File: src/rtl/clkdiv_slip_ctrl.sv
// clkdiv_slip_ctrl: holds an ICB_CLKDIV divider in reset until PLL lock, then phase-aligns it with BIT_SLIP pulses.
// Define CLKDIV_SLIP_CTRL_WDOG_EN to add the loss-of-alignment watchdog in LOCKED.
module clkdiv_slip_ctrl #(
    parameter int unsigned RST_HOLD_CYC = 16,
    parameter int unsigned SETTLE_CYC   = 8,
    parameter int unsigned SAMPLE_WIN   = 4,
    parameter int unsigned MAX_SLIP     = 4
) (
    input  logic       CLK,
    input  logic       RESET,
    input  logic       LOCK,
    input  logic       START,
    input  logic       ALIGN_OK,
    output logic       DIV_RST_N,
    output logic       DIV_BIT_SLIP,
    output logic       BUSY,
    output logic       DONE,
    output logic       FAIL,
    output logic       LOSS,
    output logic [3:0] SLIP_CNT
);

    localparam logic [7:0] HOLD_LAST   = 8'(RST_HOLD_CYC - 1);
    localparam logic [7:0] SETTLE_LAST = 8'(SETTLE_CYC - 1);
    localparam logic [7:0] WIN_LAST    = 8'(SAMPLE_WIN - 1);
    localparam logic [3:0] SLIP_MAX    = 4'(MAX_SLIP);

    typedef enum logic [2:0] {
        S_IDLE,
        S_RST_HOLD,
        S_SETTLE,
        S_CHECK,
        S_SLIP,
        S_LOCKED,
        S_FAIL
    } state_t;

    state_t     state_q, state_d;
    logic [7:0] cnt_q, cnt_d;
    logic [3:0] slip_cnt_q, slip_cnt_d;
    logic       slip_room;

    assign slip_room = (slip_cnt_q < SLIP_MAX);

`ifdef CLKDIV_SLIP_CTRL_WDOG_EN
    logic loss_q, loss_d;
`endif

    always_ff @(posedge CLK) begin
        if (RESET) begin
            state_q    <= S_IDLE;
            cnt_q      <= '0;
            slip_cnt_q <= '0;
        end else begin
            state_q    <= state_d;
            cnt_q      <= cnt_d;
            slip_cnt_q <= slip_cnt_d;
        end
    end

`ifdef CLKDIV_SLIP_CTRL_WDOG_EN
    always_ff @(posedge CLK) begin
        if (RESET) begin
            loss_q <= 1'b0;
        end else begin
            loss_q <= loss_d;
        end
    end
`endif

    // Lock loss overrides everything except reset; START only acts from IDLE, LOCKED and FAIL.
    always_comb begin
        state_d = state_q;
`ifdef CLKDIV_SLIP_CTRL_WDOG_EN
        loss_d  = 1'b0;
`endif
        case (state_q)
            S_IDLE: begin
                if (START && LOCK) begin
                    state_d = S_RST_HOLD;
                end
            end
            S_RST_HOLD: begin
                if (!LOCK) begin
                    state_d = S_IDLE;
                end else if (cnt_q == HOLD_LAST) begin
                    state_d = S_SETTLE;
                end
            end
            S_SETTLE: begin
                if (!LOCK) begin
                    state_d = S_IDLE;
                end else if (cnt_q == SETTLE_LAST) begin
                    state_d = S_CHECK;
                end
            end
            S_CHECK: begin
                if (!LOCK) begin
                    state_d = S_IDLE;
                end else if (!ALIGN_OK) begin
                    state_d = slip_room ? S_SLIP : S_FAIL;
                end else if (cnt_q == WIN_LAST) begin
                    state_d = S_LOCKED;
                end
            end
            S_SLIP: begin
                state_d = LOCK ? S_SETTLE : S_IDLE;
            end
            S_LOCKED: begin
                if (!LOCK) begin
                    state_d = S_IDLE;
                end else if (START) begin
                    state_d = S_RST_HOLD;
                end
`ifdef CLKDIV_SLIP_CTRL_WDOG_EN
                else if (!ALIGN_OK && (cnt_q == WIN_LAST)) begin
                    state_d = slip_room ? S_SLIP : S_FAIL;
                    loss_d  = 1'b1;
                end
`endif
            end
            S_FAIL: begin
                if (!LOCK) begin
                    state_d = S_IDLE;
                end else if (START) begin
                    state_d = S_RST_HOLD;
                end
            end
            default: begin
                state_d = S_IDLE;
            end
        endcase
    end

    // One shared counter: cycles-in-state for timed states, consecutive-zero run in LOCKED.
    always_comb begin
        cnt_d = '0;
        if (state_d == state_q) begin
            case (state_q)
                S_RST_HOLD, S_SETTLE, S_CHECK: cnt_d = cnt_q + 8'd1;
`ifdef CLKDIV_SLIP_CTRL_WDOG_EN
                S_LOCKED:                      cnt_d = ALIGN_OK ? 8'd0 : cnt_q + 8'd1;
`endif
                default:                       cnt_d = '0;
            endcase
        end
    end

    always_comb begin
        slip_cnt_d = slip_cnt_q;
        if ((state_d == S_RST_HOLD) && (state_q != S_RST_HOLD)) begin
            slip_cnt_d = '0;
        end else if ((state_q == S_SLIP) && slip_room) begin
            slip_cnt_d = slip_cnt_q + 4'd1;
        end
    end

    assign DIV_RST_N    = (state_q != S_IDLE) && (state_q != S_RST_HOLD);
    assign DIV_BIT_SLIP = (state_q == S_SLIP);
    assign BUSY         = (state_q == S_RST_HOLD) || (state_q == S_SETTLE) ||
                          (state_q == S_CHECK)    || (state_q == S_SLIP);
    assign DONE         = (state_q == S_LOCKED);
    assign FAIL         = (state_q == S_FAIL);
    assign SLIP_CNT     = slip_cnt_q;

`ifdef CLKDIV_SLIP_CTRL_WDOG_EN
    assign LOSS = loss_q;
`else
    assign LOSS = 1'b0;
`endif

endmodule

File: config.mk
export PLATFORM = asap7
export DESIGN_NAME = clkdiv_slip_ctrl
export DESIGN_NICKNAME = d
export VERILOG_FILES = /design/src/rtl/clkdiv_slip_ctrl.sv
export SDC_FILE = /design/constraint.sdc
export NUM_CORES = 1
export LEC_CHECK = 0
export ABC_AREA = 1
export CAP_MARGIN = 20
export CORE_MARGIN = 1.2
export CORE_UTILIZATION = 35
export CORNER = TC
export DETAILED_ROUTE_END_ITERATION = 6
export DONT_BUFFER_PORTS = 1
export PLACE_DENSITY = 0.57
export SETUP_SLACK_MARGIN = 40.0
export SLEW_MARGIN = 20
export SYNTH_ARGS = -nofsm -noshare
export SYNTH_HDL_FRONTEND = slang
export SYNTH_SLANG_ARGS = --single-unit
File: constraint.sdc
# times in ps, capacitances in fF
create_clock -name CLK -period 330 [get_ports CLK]
set_input_delay 16.5 -clock CLK [delete_from_list [all_inputs] [get_ports CLK]]
set_output_delay 16.5 -clock CLK [all_outputs]
set_load 1 [all_outputs]
==> results.sh, run 1 <==
export IMPL_dieArea_um2=86.8
export IMPL_ys_seq_area_frac=0.261
export IMPL_crit_path_max_fanout=8
export IMPL_yosysUniqueCellTypes=23
export IMPL_die_y_um=9.32
export IMPL_finalNetCount=174
export IMPL_die_x_um=9.32
export IMPL_ant_nets=0
export IMPL_clkLatencyLatePin_ps=43
export IMPL_finalSetupTns_ps=0
export IMPL_synth_net_count=142
export IMPL_max_freq_mhz=3460
export IMPL_netlist_area_um2=16.7
export IMPL_stdcell_count=218
export IMPL_start_kind="flop"
export IMPL_drt_initial_drc_count=1
export IMPL_worstSetupPathType="reg -> reg"
export IMPL_cts_root_buf="BUFx2"
export IMPL_tightest_slew_ps=55.7
export IMPL_start_util=0.362
export IMPL_io_buffers=0
export IMPL_netlist_instances=137
export IMPL_wl_per_cell_um=1.28
export IMPL_hold_class="in -> reg"
export IMPL_ir_drop_uv=1160
export IMPL_fin_crit_sh=0.876
export IMPL_grt_ovfl_total=0
export IMPL_cts_tree="built"
export IMPL_avgSynthCellArea_um2=0.122
export IMPL_dr_pass1_iters=2
export IMPL_final_core_util=0.447
export IMPL_leakage_nw=20.8
export IMPL_synth_top_area_cell="DFFHQNx1"
export IMPL_whs_ps=3.45
export IMPL_cts_buffers=3
export IMPL_gp_congestion=0.542
export IMPL_drt_wl_total_um=279
export IMPL_vias=1108
export IMPL_rsz0062_at_grt="true"
export IMPL_slew_viol_final=0
export IMPL_area_growth_pct=23.7
export IMPL_track_usage=0.0405
export IMPL_max_slew_margin=0.826
export IMPL_arrival_ps=326
export IMPL_yosysTopAreaCellShare=0.261
export IMPL_rows=25
export IMPL_dp_cells=185
export IMPL_grt_pass1_wl_um=447
export IMPL_drv_cap=0
export IMPL_place_hpwl_um=216
export IMPL_crit_path_end_kind="flop"
export IMPL_cts_clk_slew_worst_paths_ps=27
export IMPL_ys_ff_latch=15
export IMPL_period_needed_ps=289
export IMPL_clock_path_buffers=2
export IMPL_first_global_vias=1035
export IMPL_htreeDepth=1
export IMPL_required_ps=367
export IMPL_cts_sinks=15
export IMPL_drive_above_1_share=0.351
export IMPL_fin_worst_skew_ps=3.48
export IMPL_yosysWarnings=1
export IMPL_netlist_top_cells_area="DFFHQNx1, NOR2x1, NAND2x1"
export IMPL_ios=15
export IMPL_core_area_um2=46.3
export IMPL_hold_viol=0
export IMPL_fillerInstances=259
export IMPL_power_density_mw_per_mm2=4590
export IMPL_drc=0
export IMPL_run_status="complete, no violations"
export IMPL_viasPerCell=5.08
export IMPL_antennaDiodeCount=0
export IMPL_grt_start_max_net_pins=9
export IMPL_setup_viol=0
-- metrics by stage --
stage          total power [W]  instance area [µm²]  setup slack (ps)
2_1_floorplan        0.0000662                 16.7              50.9
5_1_grt              0.0000979                 20.7              30.3
3_3_place_gp         0.0000658                 17.6              22.1
6_report             0.0000951                 20.7              40.8
4_1_cts              0.0000950                 19.9              40.8
3_5_place_dp         0.0000658                 17.6              21.0
-- path summary, 6_finish.rpt --
path	from	slack, ps	cells past startpoint	to
min	ALIGN_OK	3	4	state_q[2]$_SDFF_PP0_
max reg2reg	state_q[0]$_SDFF_PP0_	41	9	cnt_q[4]$_SDFF_PP0_
max	state_q[0]$_SDFF_PP0_	41	9	cnt_q[4]$_SDFF_PP0_
min reg2reg	SLIP_CNT[3]$_SDFFE_PP0P_	65	1	SLIP_CNT[3]$_SDFFE_PP0P_
-- power by group --
group	switching (W)	internal [W]
combinational	0.00000699	0.00000454
sequential	0.000000659	0.0000538
clock	0.0000167	0.0000123
-- sequential cells by signal, summed over array words and instances, names as in the netlist --
register	flops
SLIP_CNT	4
cnt_q	8
state_q	3
-- cell usage after synthesis --
master / n
NOR2x1: 26
BUFx4f: 1
NAND2x1: 23
OR3x1: 1
XNOR2x2: 3
OA21x2: 2
XOR2x2: 8
AOI21x1: 8
NAND2x2: 1
BUFx12f: 2
OR2x2: 1
BUFx6f: 1
INVx1: 20
BUFx2: 1
NOR3x1: 9
AND3x1: 3
AND2x2: 1
OAI21x1: 5
NOR2x2: 1
NAND3x1: 3
TIELOx1: 1
INVx3: 1
DFFHQNx1: 15
-- kinds of logic (layout without fill, tap and decap cells) --
group,after synthesis,count (layout),synth area share
compound gates,15,15,0.103
other cells,1,1,0.00261
buf+inv,26,57,0.108
flops,15,15,0.261
xor+xnor,11,11,0.105
simple gates,69,69,0.420
-- worst max-delay path: stages, from the launching register on --
cell and delay, ps:
DFFHQNx2 79, NOR2x2 25, BUFx3 25, NOR2x1 10, INVx1 10, OR2x2 24, NAND2x1 12, OAI21x1 15
XOR2x2 57, NOR3x1 24
-- routing by layer --
metal / GRT usage / wire [µm]
M2: 0.0900 / 119
M3: 0.0777 / 130
M4: 0.0159 / 22
M5: 0.0136 / 6
M6: 0 / 0
M7: 0 / 0
-- timing repair --
item                       in CTS  in global routing
resized for setup               4                  3
hold buffers                    4                  0
hold endpoints to repair        7                  0
pin swaps                       6                 14
setup buffers                  18                  7
setup endpoints to repair      12                 12
-- layout make-up --
| cell class | count | area (µm²) | area share |
|---|---|---|---|
| Inverter | 21 | 0.962 | 0.0465 |
| Timing Repair Buffer | 32 | 2.92 | 0.141 |
| Tie cell | 1 | 0.0437 | 0.00211 |
| Tap cell | 50 | 1.46 | 0.0704 |
| Sequential cell | 15 | 4.40 | 0.213 |
| Multi-Input combinational cell | 95 | 10.6 | 0.513 |
| Clock buffer | 4 | 0.292 | 0.0141 |
-- layout by cell type, fill, tap and decap left out --
master    netlist  layout
NOR2x2          1       2
OR2x2           1       1
AND3x1          3       3
AOI21x1         8       8
XOR2x2          8       8
NAND2x2         1       2
AND2x2          1       1
BUFx4f          1       2
BUFx3           0      24
BUFx2           1       8
OAI21x1         5       5
OR3x1           1       1
INVx3           1       1
NAND3x1         3       3
NAND2x1        23      22
NOR2x1         26      25
XNOR2x2         3       3
DFFHQNx1       15      13
OA21x2          2       2
DFFHQNx2        0       2
INVx2           0       1
NOR3x1          9       9
TIELOx1         1       1
BUFx6f          1       2
INVx1          20      19
Note: power is estimated with default switching activity, not from simulation.
==> run 2: changes to the inputs <==
==> constraint.sdc (replaced) <==
# times in ps, capacitances in fF
create_clock -name CLK -period 330 [get_ports CLK]
set_input_delay 66 -clock CLK [delete_from_list [all_inputs] [get_ports CLK]]
set_output_delay 66 -clock CLK [all_outputs]
set_load 1 [all_outputs]
==> run 2 against run 1 <==
Final area fell by 1.4%. Clock skew fell by 0.23 ps. Highest routed layer unchanged. Maximum frequency increased by 0.49%. Largest cell class unchanged. Largest power group unchanged. Global-route usage about the same. Critical path type unchanged. Worst hold slack better by 7.6 ps.
==> results.sh, run 2 (synthesis results as in run 1) <==
export IMPL_start_util=0.362
export IMPL_gp_congestion=0.542
export IMPL_tightest_slew_ps=55.2
export IMPL_viasPerCell=5.09
export IMPL_crit_path_max_fanout=8
export IMPL_setup_viol=0
export IMPL_hold_end="state_q[0]$_SDFF_PP0_"
export IMPL_cts_buffers=3
export IMPL_rows=25
export IMPL_grt_pass1_wl_um=444
export IMPL_cts_sinks=15
export IMPL_vias=1089
export IMPL_cts_clk_slew_worst_paths_ps=27
export IMPL_hp_start="RESET"
export IMPL_fin_crit_sh=0.872
export IMPL_arrival_ps=325
export IMPL_area_growth_pct=22.0
export IMPL_clockPowerShare=0.308
export IMPL_ios=15
export IMPL_run_status="complete, no violations"
export IMPL_place_hpwl_um=216
export IMPL_finalSetupTns_ps=0
export IMPL_ant_nets=0
export IMPL_max_flop_register="cnt_q"
export IMPL_worstReg2RegStart="state_q[0]$_SDFF_PP0_"
export IMPL_crit_path_end_kind="flop"
export IMPL_slew_viol_final=0
export IMPL_core_area_um2=46.3
export IMPL_reg2reg_depth=9
export IMPL_drt_initial_drc_count=1
export IMPL_grt_start_max_net_pins=9
export IMPL_drv_cap=0
export IMPL_drc=0
export IMPL_antennaDiodeCount=0
export IMPL_drt_wl_total_um=275
export IMPL_required_ps=367
export IMPL_power_density_mw_per_mm2=4620
export IMPL_netSwitchingPower_w=0.0000239
export IMPL_cts_tree="built"
export IMPL_comb_power_share=0.114
export IMPL_die_y_um=9.32
export IMPL_seqPwrFrac=0.578
export IMPL_track_usage=0.0402
export IMPL_netSwitchingFraction=0.254
export IMPL_whs_ps=11.1
export IMPL_fin_worst_skew_ps=3.26
export IMPL_final_cell_mix="NOR2x1, BUFx3, NAND2x1, INVx1, DFFHQNx1"
export IMPL_ctsHoldBuffers=0
export IMPL_hold_viol=0
export IMPL_start_kind="flop"
export IMPL_power_w=0.0000942
export IMPL_first_global_vias=1025
export IMPL_wl_per_cell_um=1.29
export IMPL_leakage_nw=20.4
export IMPL_htreeDepth=1
export IMPL_clkLatencyLatePin_ps=43
export IMPL_final_common_cell="NOR2x1"
export IMPL_clock_path_buffers=2
export IMPL_largest_reg_flops=8
export IMPL_r2r_end="cnt_q[4]$_SDFF_PP0_"
export IMPL_grt_ovfl_total=0
export IMPL_cts_root_buf="BUFx2"
export IMPL_max_slew_margin=0.828
export IMPL_io_buffers=0
export IMPL_worstSetupPathType="reg -> reg"
export IMPL_drive_above_1_share=0.335
export IMPL_finalNetCount=170
export IMPL_dr_pass1_iters=2
export IMPL_die_x_um=9.32
export IMPL_max_freq_mhz=3470
export IMPL_ir_drop_uv=1160
export IMPL_reg2reg_slack_ps=42
export IMPL_intPower_w=0.0000703
export IMPL_dieArea_um2=86.8
export IMPL_hold_depth=1
export IMPL_period_needed_ps=288
export IMPL_rsz0062_at_grt="true"
export IMPL_hold_class="in -> reg"
-- run 2: timing repair --
item / 4_1_cts / 5_1_grt
resized for setup: 4 / 3
hold endpoints to repair: 0 / 0
setup endpoints to repair: 12 / 12
pin swaps: 6 / 14
setup buffers: 18 / 7
-- run 2: worst max-delay path by stage --
| stage | from | to | slack, ps |
|---|---|---|---|
| after floorplan | cnt_q[4]$_SDFF_PP0_ | cnt_q[0]$_SDFF_PP0_ | 51 |
| after global placement | state_q[0]$_SDFF_PP0_ | cnt_q[0]$_SDFF_PP0_ | 22 |
| after detailed placement | state_q[0]$_SDFF_PP0_ | cnt_q[4]$_SDFF_PP0_ | 21 |
| after CTS | state_q[1]$_SDFF_PP0_ | cnt_q[4]$_SDFF_PP0_ | 41 |
| after global routing | state_q[0]$_SDFF_PP0_ | cnt_q[4]$_SDFF_PP0_ | 31 |
| final | state_q[0]$_SDFF_PP0_ | cnt_q[4]$_SDFF_PP0_ | 42 |
-- run 2: layer usage --
layer  routed length [µm]  vias up  track usage
M1                      -      467            -
M2                    116      569       0.0891
M3                    128       45       0.0773
M4                     23        8       0.0159
M5                      6        0       0.0136
M6                      0        0            0
M7                      0        -            0
-- run 2: area by class of cell --
| type | count | area, µm² |
|---|---|---|
| inverter | 21 | 0.962 |
| multi-input combinational | 95 | 10.6 |
| fill | 257 | 25.9 |
| tap | 50 | 1.46 |
| timing repair buffer | 28 | 2.62 |
| sequential | 15 | 4.40 |
| tie | 1 | 0.0437 |
| clock buffer | 4 | 0.292 |
-- run 2: worst max-delay path, stage by stage (launching register included) --
cell and delay [ps]:
DFFHQNx2 79, NOR2x2 25, BUFx3 25, NOR2x1 10, INVx1 10, OR2x2 24
NAND2x1 12, OAI21x1 14, XOR2x2 57, NOR3x1 24
-- run 2: power groups by stage --
| stage | Sequential, W | Combinational, W | Clock [W] |
|---|---|---|---|
| 3_5_place_dp | 0.0000568 | 0.00000902 | 0 |
| 2_1_floorplan | 0.0000564 | 0.00000985 | 0 |
| 5_1_grt | 0.0000545 | 0.0000113 | 0.0000313 |
| 3_3_place_gp | 0.0000567 | 0.00000904 | 0 |
| 4_1_cts | 0.0000544 | 0.0000103 | 0.0000295 |
| 6_report | 0.0000545 | 0.0000108 | 0.0000290 |
-- run 2: stage by stage --
stage          worst slack [ps]  utilization  instances  cell area, µm²
2_1_floorplan              50.9            -        137            16.7
3_3_place_gp               22.1        0.380        185            17.6
3_5_place_dp               21.0        0.380        185            17.6
4_1_cts                    40.8        0.423        207            19.6
5_1_grt                    30.9        0.441        214            20.4
6_report                   42.2        0.441        214            20.4
==> run 3: changes to the inputs <==
--- a/config.mk
+++ b/config.mk
@@ -13,6 +13,7 @@
 export DETAILED_ROUTE_END_ITERATION = 6
 export DONT_BUFFER_PORTS = 1
 export PLACE_DENSITY = 0.57
+export RECOVER_POWER = 50
 export SETUP_SLACK_MARGIN = 40.0
 export SLEW_MARGIN = 20
 export SYNTH_ARGS = -nofsm -noshare
==> run 3 against run 2 <==
Die area stayed put. Combinational power hardly changed. Register-to-register slack worse by 14 ps. Core utilization is 0.094 points lower. Critical path type unchanged. Largest power group unchanged.
==> results.sh, run 3 (synthesis results as in run 1) <==
export IMPL_run_status="complete, no violations"
export IMPL_reg2reg_depth=9
export IMPL_hold_viol=0
export IMPL_crit_path_max_fanout=8
export IMPL_tightest_slew_ps=74.9
export IMPL_power_density_mw_per_mm2=4620
export IMPL_hold_end="state_q[0]$_SDFF_PP0_"
export IMPL_ant_nets=0
export IMPL_worstSetupPathType="reg -> reg"
export IMPL_start_kind="flop"
export IMPL_wl_per_cell_um=1.29
export IMPL_gp_congestion=0.542
export IMPL_io_buffers=0
export IMPL_leakage_nw=20.3
export IMPL_drt_initial_drc_count=1
export IMPL_antennaDiodeCount=0
export IMPL_grt_start_max_net_pins=9
export IMPL_drt_wl_total_um=277
export IMPL_clockPowerShare=0.308
export IMPL_setup_viol=0
export IMPL_largest_reg_flops=8
export IMPL_period_needed_ps=302
export IMPL_fin_worst_skew_ps=3.26
export IMPL_wl_m2_um=118
export IMPL_r2r_end="cnt_q[4]$_SDFF_PP0_"
export IMPL_hold_class="in -> reg"
export IMPL_comb_power_share=0.113
export IMPL_drv_cap=0
export IMPL_dieArea_um2=86.8
export IMPL_wl_m4_um=21
export IMPL_die_x_um=9.32
export IMPL_cp_slowest_cell="DFFHQNx1"
export IMPL_intPower_w=0.0000701
export IMPL_cts_sinks=15
export IMPL_crit_path_end_kind="flop"
export IMPL_stdcell_area_um2=20.4
export IMPL_drive_above_1_share=0.329
export IMPL_drc=0
export IMPL_crit_chain="NOR2x2 -> BUFx3 -> NOR2x1 -> INVx1 -> OR2x2 -> NAND2x1 -> OAI21x1 -> XOR2x2 -> NOR3x1"
export IMPL_ios=15
export IMPL_start_util=0.362
export IMPL_cts_root_buf="BUFx2"
export IMPL_netSwitchingFraction=0.255
export IMPL_worstReg2RegStart="state_q[0]$_SDFF_PP0_"
export IMPL_vias=1087
export IMPL_dpl_cell_area_um2=17.6
export IMPL_max_freq_mhz=3310
export IMPL_slew_viol_final=0
export IMPL_max_flop_register="cnt_q"
export IMPL_viasPerCell=5.08
export IMPL_die_y_um=9.32
export IMPL_reg2reg_slack_ps=28
export IMPL_seqPwrFrac=0.579
export IMPL_final_cell_mix="NOR2x1, NAND2x1, BUFx3, INVx1, DFFHQNx1"
export IMPL_hold_depth=1
export IMPL_netSwitchingPower_w=0.0000239
export IMPL_core_area_um2=46.3
export IMPL_cts_clk_slew_worst_paths_ps=27
export IMPL_ctsHoldBuffers=0
export IMPL_area_growth_pct=21.7
export IMPL_ir_drop_uv=1160
export IMPL_first_global_vias=1025
export IMPL_rsz0062_at_grt="true"
export IMPL_htreeDepth=1
export IMPL_finalSetupTns_ps=0
export IMPL_grt_pass1_wl_um=444
export IMPL_arrival_ps=339
export IMPL_grt_ovfl_total=0
export IMPL_cts_tree="built"
export IMPL_fin_crit_sh=0.915
export IMPL_place_hpwl_um=216
export IMPL_clkLatencyLatePin_ps=43
export IMPL_rows=25
export IMPL_required_ps=367
export IMPL_clock_path_buffers=2
export IMPL_max_slew_margin=0.766
export IMPL_cts_buffers=3
export IMPL_hp_start="RESET"
export IMPL_finalNetCount=170
export IMPL_track_usage=0.0402
export IMPL_critical_path_max_stage_delay_ps=85
export IMPL_final_common_cell="NOR2x1"
export IMPL_dr_pass1_iters=2
export IMPL_dr_wl_m3_um=130
-- run 3: cell count changes in the layout (fill, tap and decap cells not counted) --
cell,delta
BUFx2,+2
BUFx3,-2
DFFHQNx1,+1
DFFHQNx2,-1
-- run 3: worst max path at each step --
stage / start / end / cells past startpoint / slack, ps
floorplan: cnt_q[4]$_SDFF_PP0_ / cnt_q[0]$_SDFF_PP0_ / 11 / 51
global placement: state_q[0]$_SDFF_PP0_ / cnt_q[0]$_SDFF_PP0_ / 8 / 22
detailed placement: state_q[0]$_SDFF_PP0_ / cnt_q[4]$_SDFF_PP0_ / 10 / 21
CTS: state_q[1]$_SDFF_PP0_ / cnt_q[4]$_SDFF_PP0_ / 11 / 41
global route: state_q[0]$_SDFF_PP0_ / cnt_q[4]$_SDFF_PP0_ / 9 / 16
finish: state_q[0]$_SDFF_PP0_ / cnt_q[4]$_SDFF_PP0_ / 9 / 28
-- run 3: repair_timing --
item,CTS,global route
pin swaps,6,14
resized for setup,4,3
setup buffers,18,7
setup endpoints to repair,12,12
-- run 3: power groups by stage --
stage	Sequential, W	Clock [W]	Combinational [W]
5_1_grt	0.0000544	0.0000313	0.0000111
3_5_place_dp	0.0000568	0	0.00000902
4_1_cts	0.0000544	0.0000295	0.0000103
2_1_floorplan	0.0000564	0	0.00000985
6_report	0.0000544	0.0000290	0.0000106
3_3_place_gp	0.0000567	0	0.00000904
-- run 3: per-layer routing --
| metal | track usage | vias to the layer above | share of wire |
|---|---|---|---|
| M6 | 0 | 0 | 0 |
| M3 | 0.0773 | 39 | 0.47 |
| M2 | 0.0891 | 573 | 0.43 |
| M7 | 0 | - | 0 |
| M1 | - | 467 | - |
| M5 | 0.0136 | 0 | 0.022 |
| M4 | 0.0159 | 8 | 0.076 |
-- run 3: layout make-up --
type                            instances  area (µm²)
Clock buffer                            4       0.292
Sequential cell                        15        4.39
Fill cell                             258        25.9
Timing Repair Buffer                   28        2.60
Tap cell                               50        1.46
Tie cell                                1      0.0437
Inverter                               21       0.962
Multi-Input combinational cell         95        10.6
-- run 3: critical path: cells and delay by family (launching register included) --
| kind | cells | cell delay, ps |
|---|---|---|
| and+or+nand+nor | 5 | 99 |
| DFF | 1 | 85 |
| xor gates and xnor gates | 1 | 57 |
| buffers and inverters | 2 | 37 |
| AOI/OAI and AO/OA | 1 | 14 |
-- run 3: per-stage QoR --
step	std cells	setup WS [ps]	hold WS, ps	utilization	power [W]
final	214	28.2	13.1	0.440	0.0000941
after global routing	214	16.0	9.16	0.440	0.0000969
after CTS	207	40.8	10.5	0.423	0.0000943
after detailed placement	185	21.0	64.1	0.380	0.0000658
after global placement	185	22.1	63.8	0.380	0.0000658
after floorplan	137	50.9	61.6	-	0.0000662
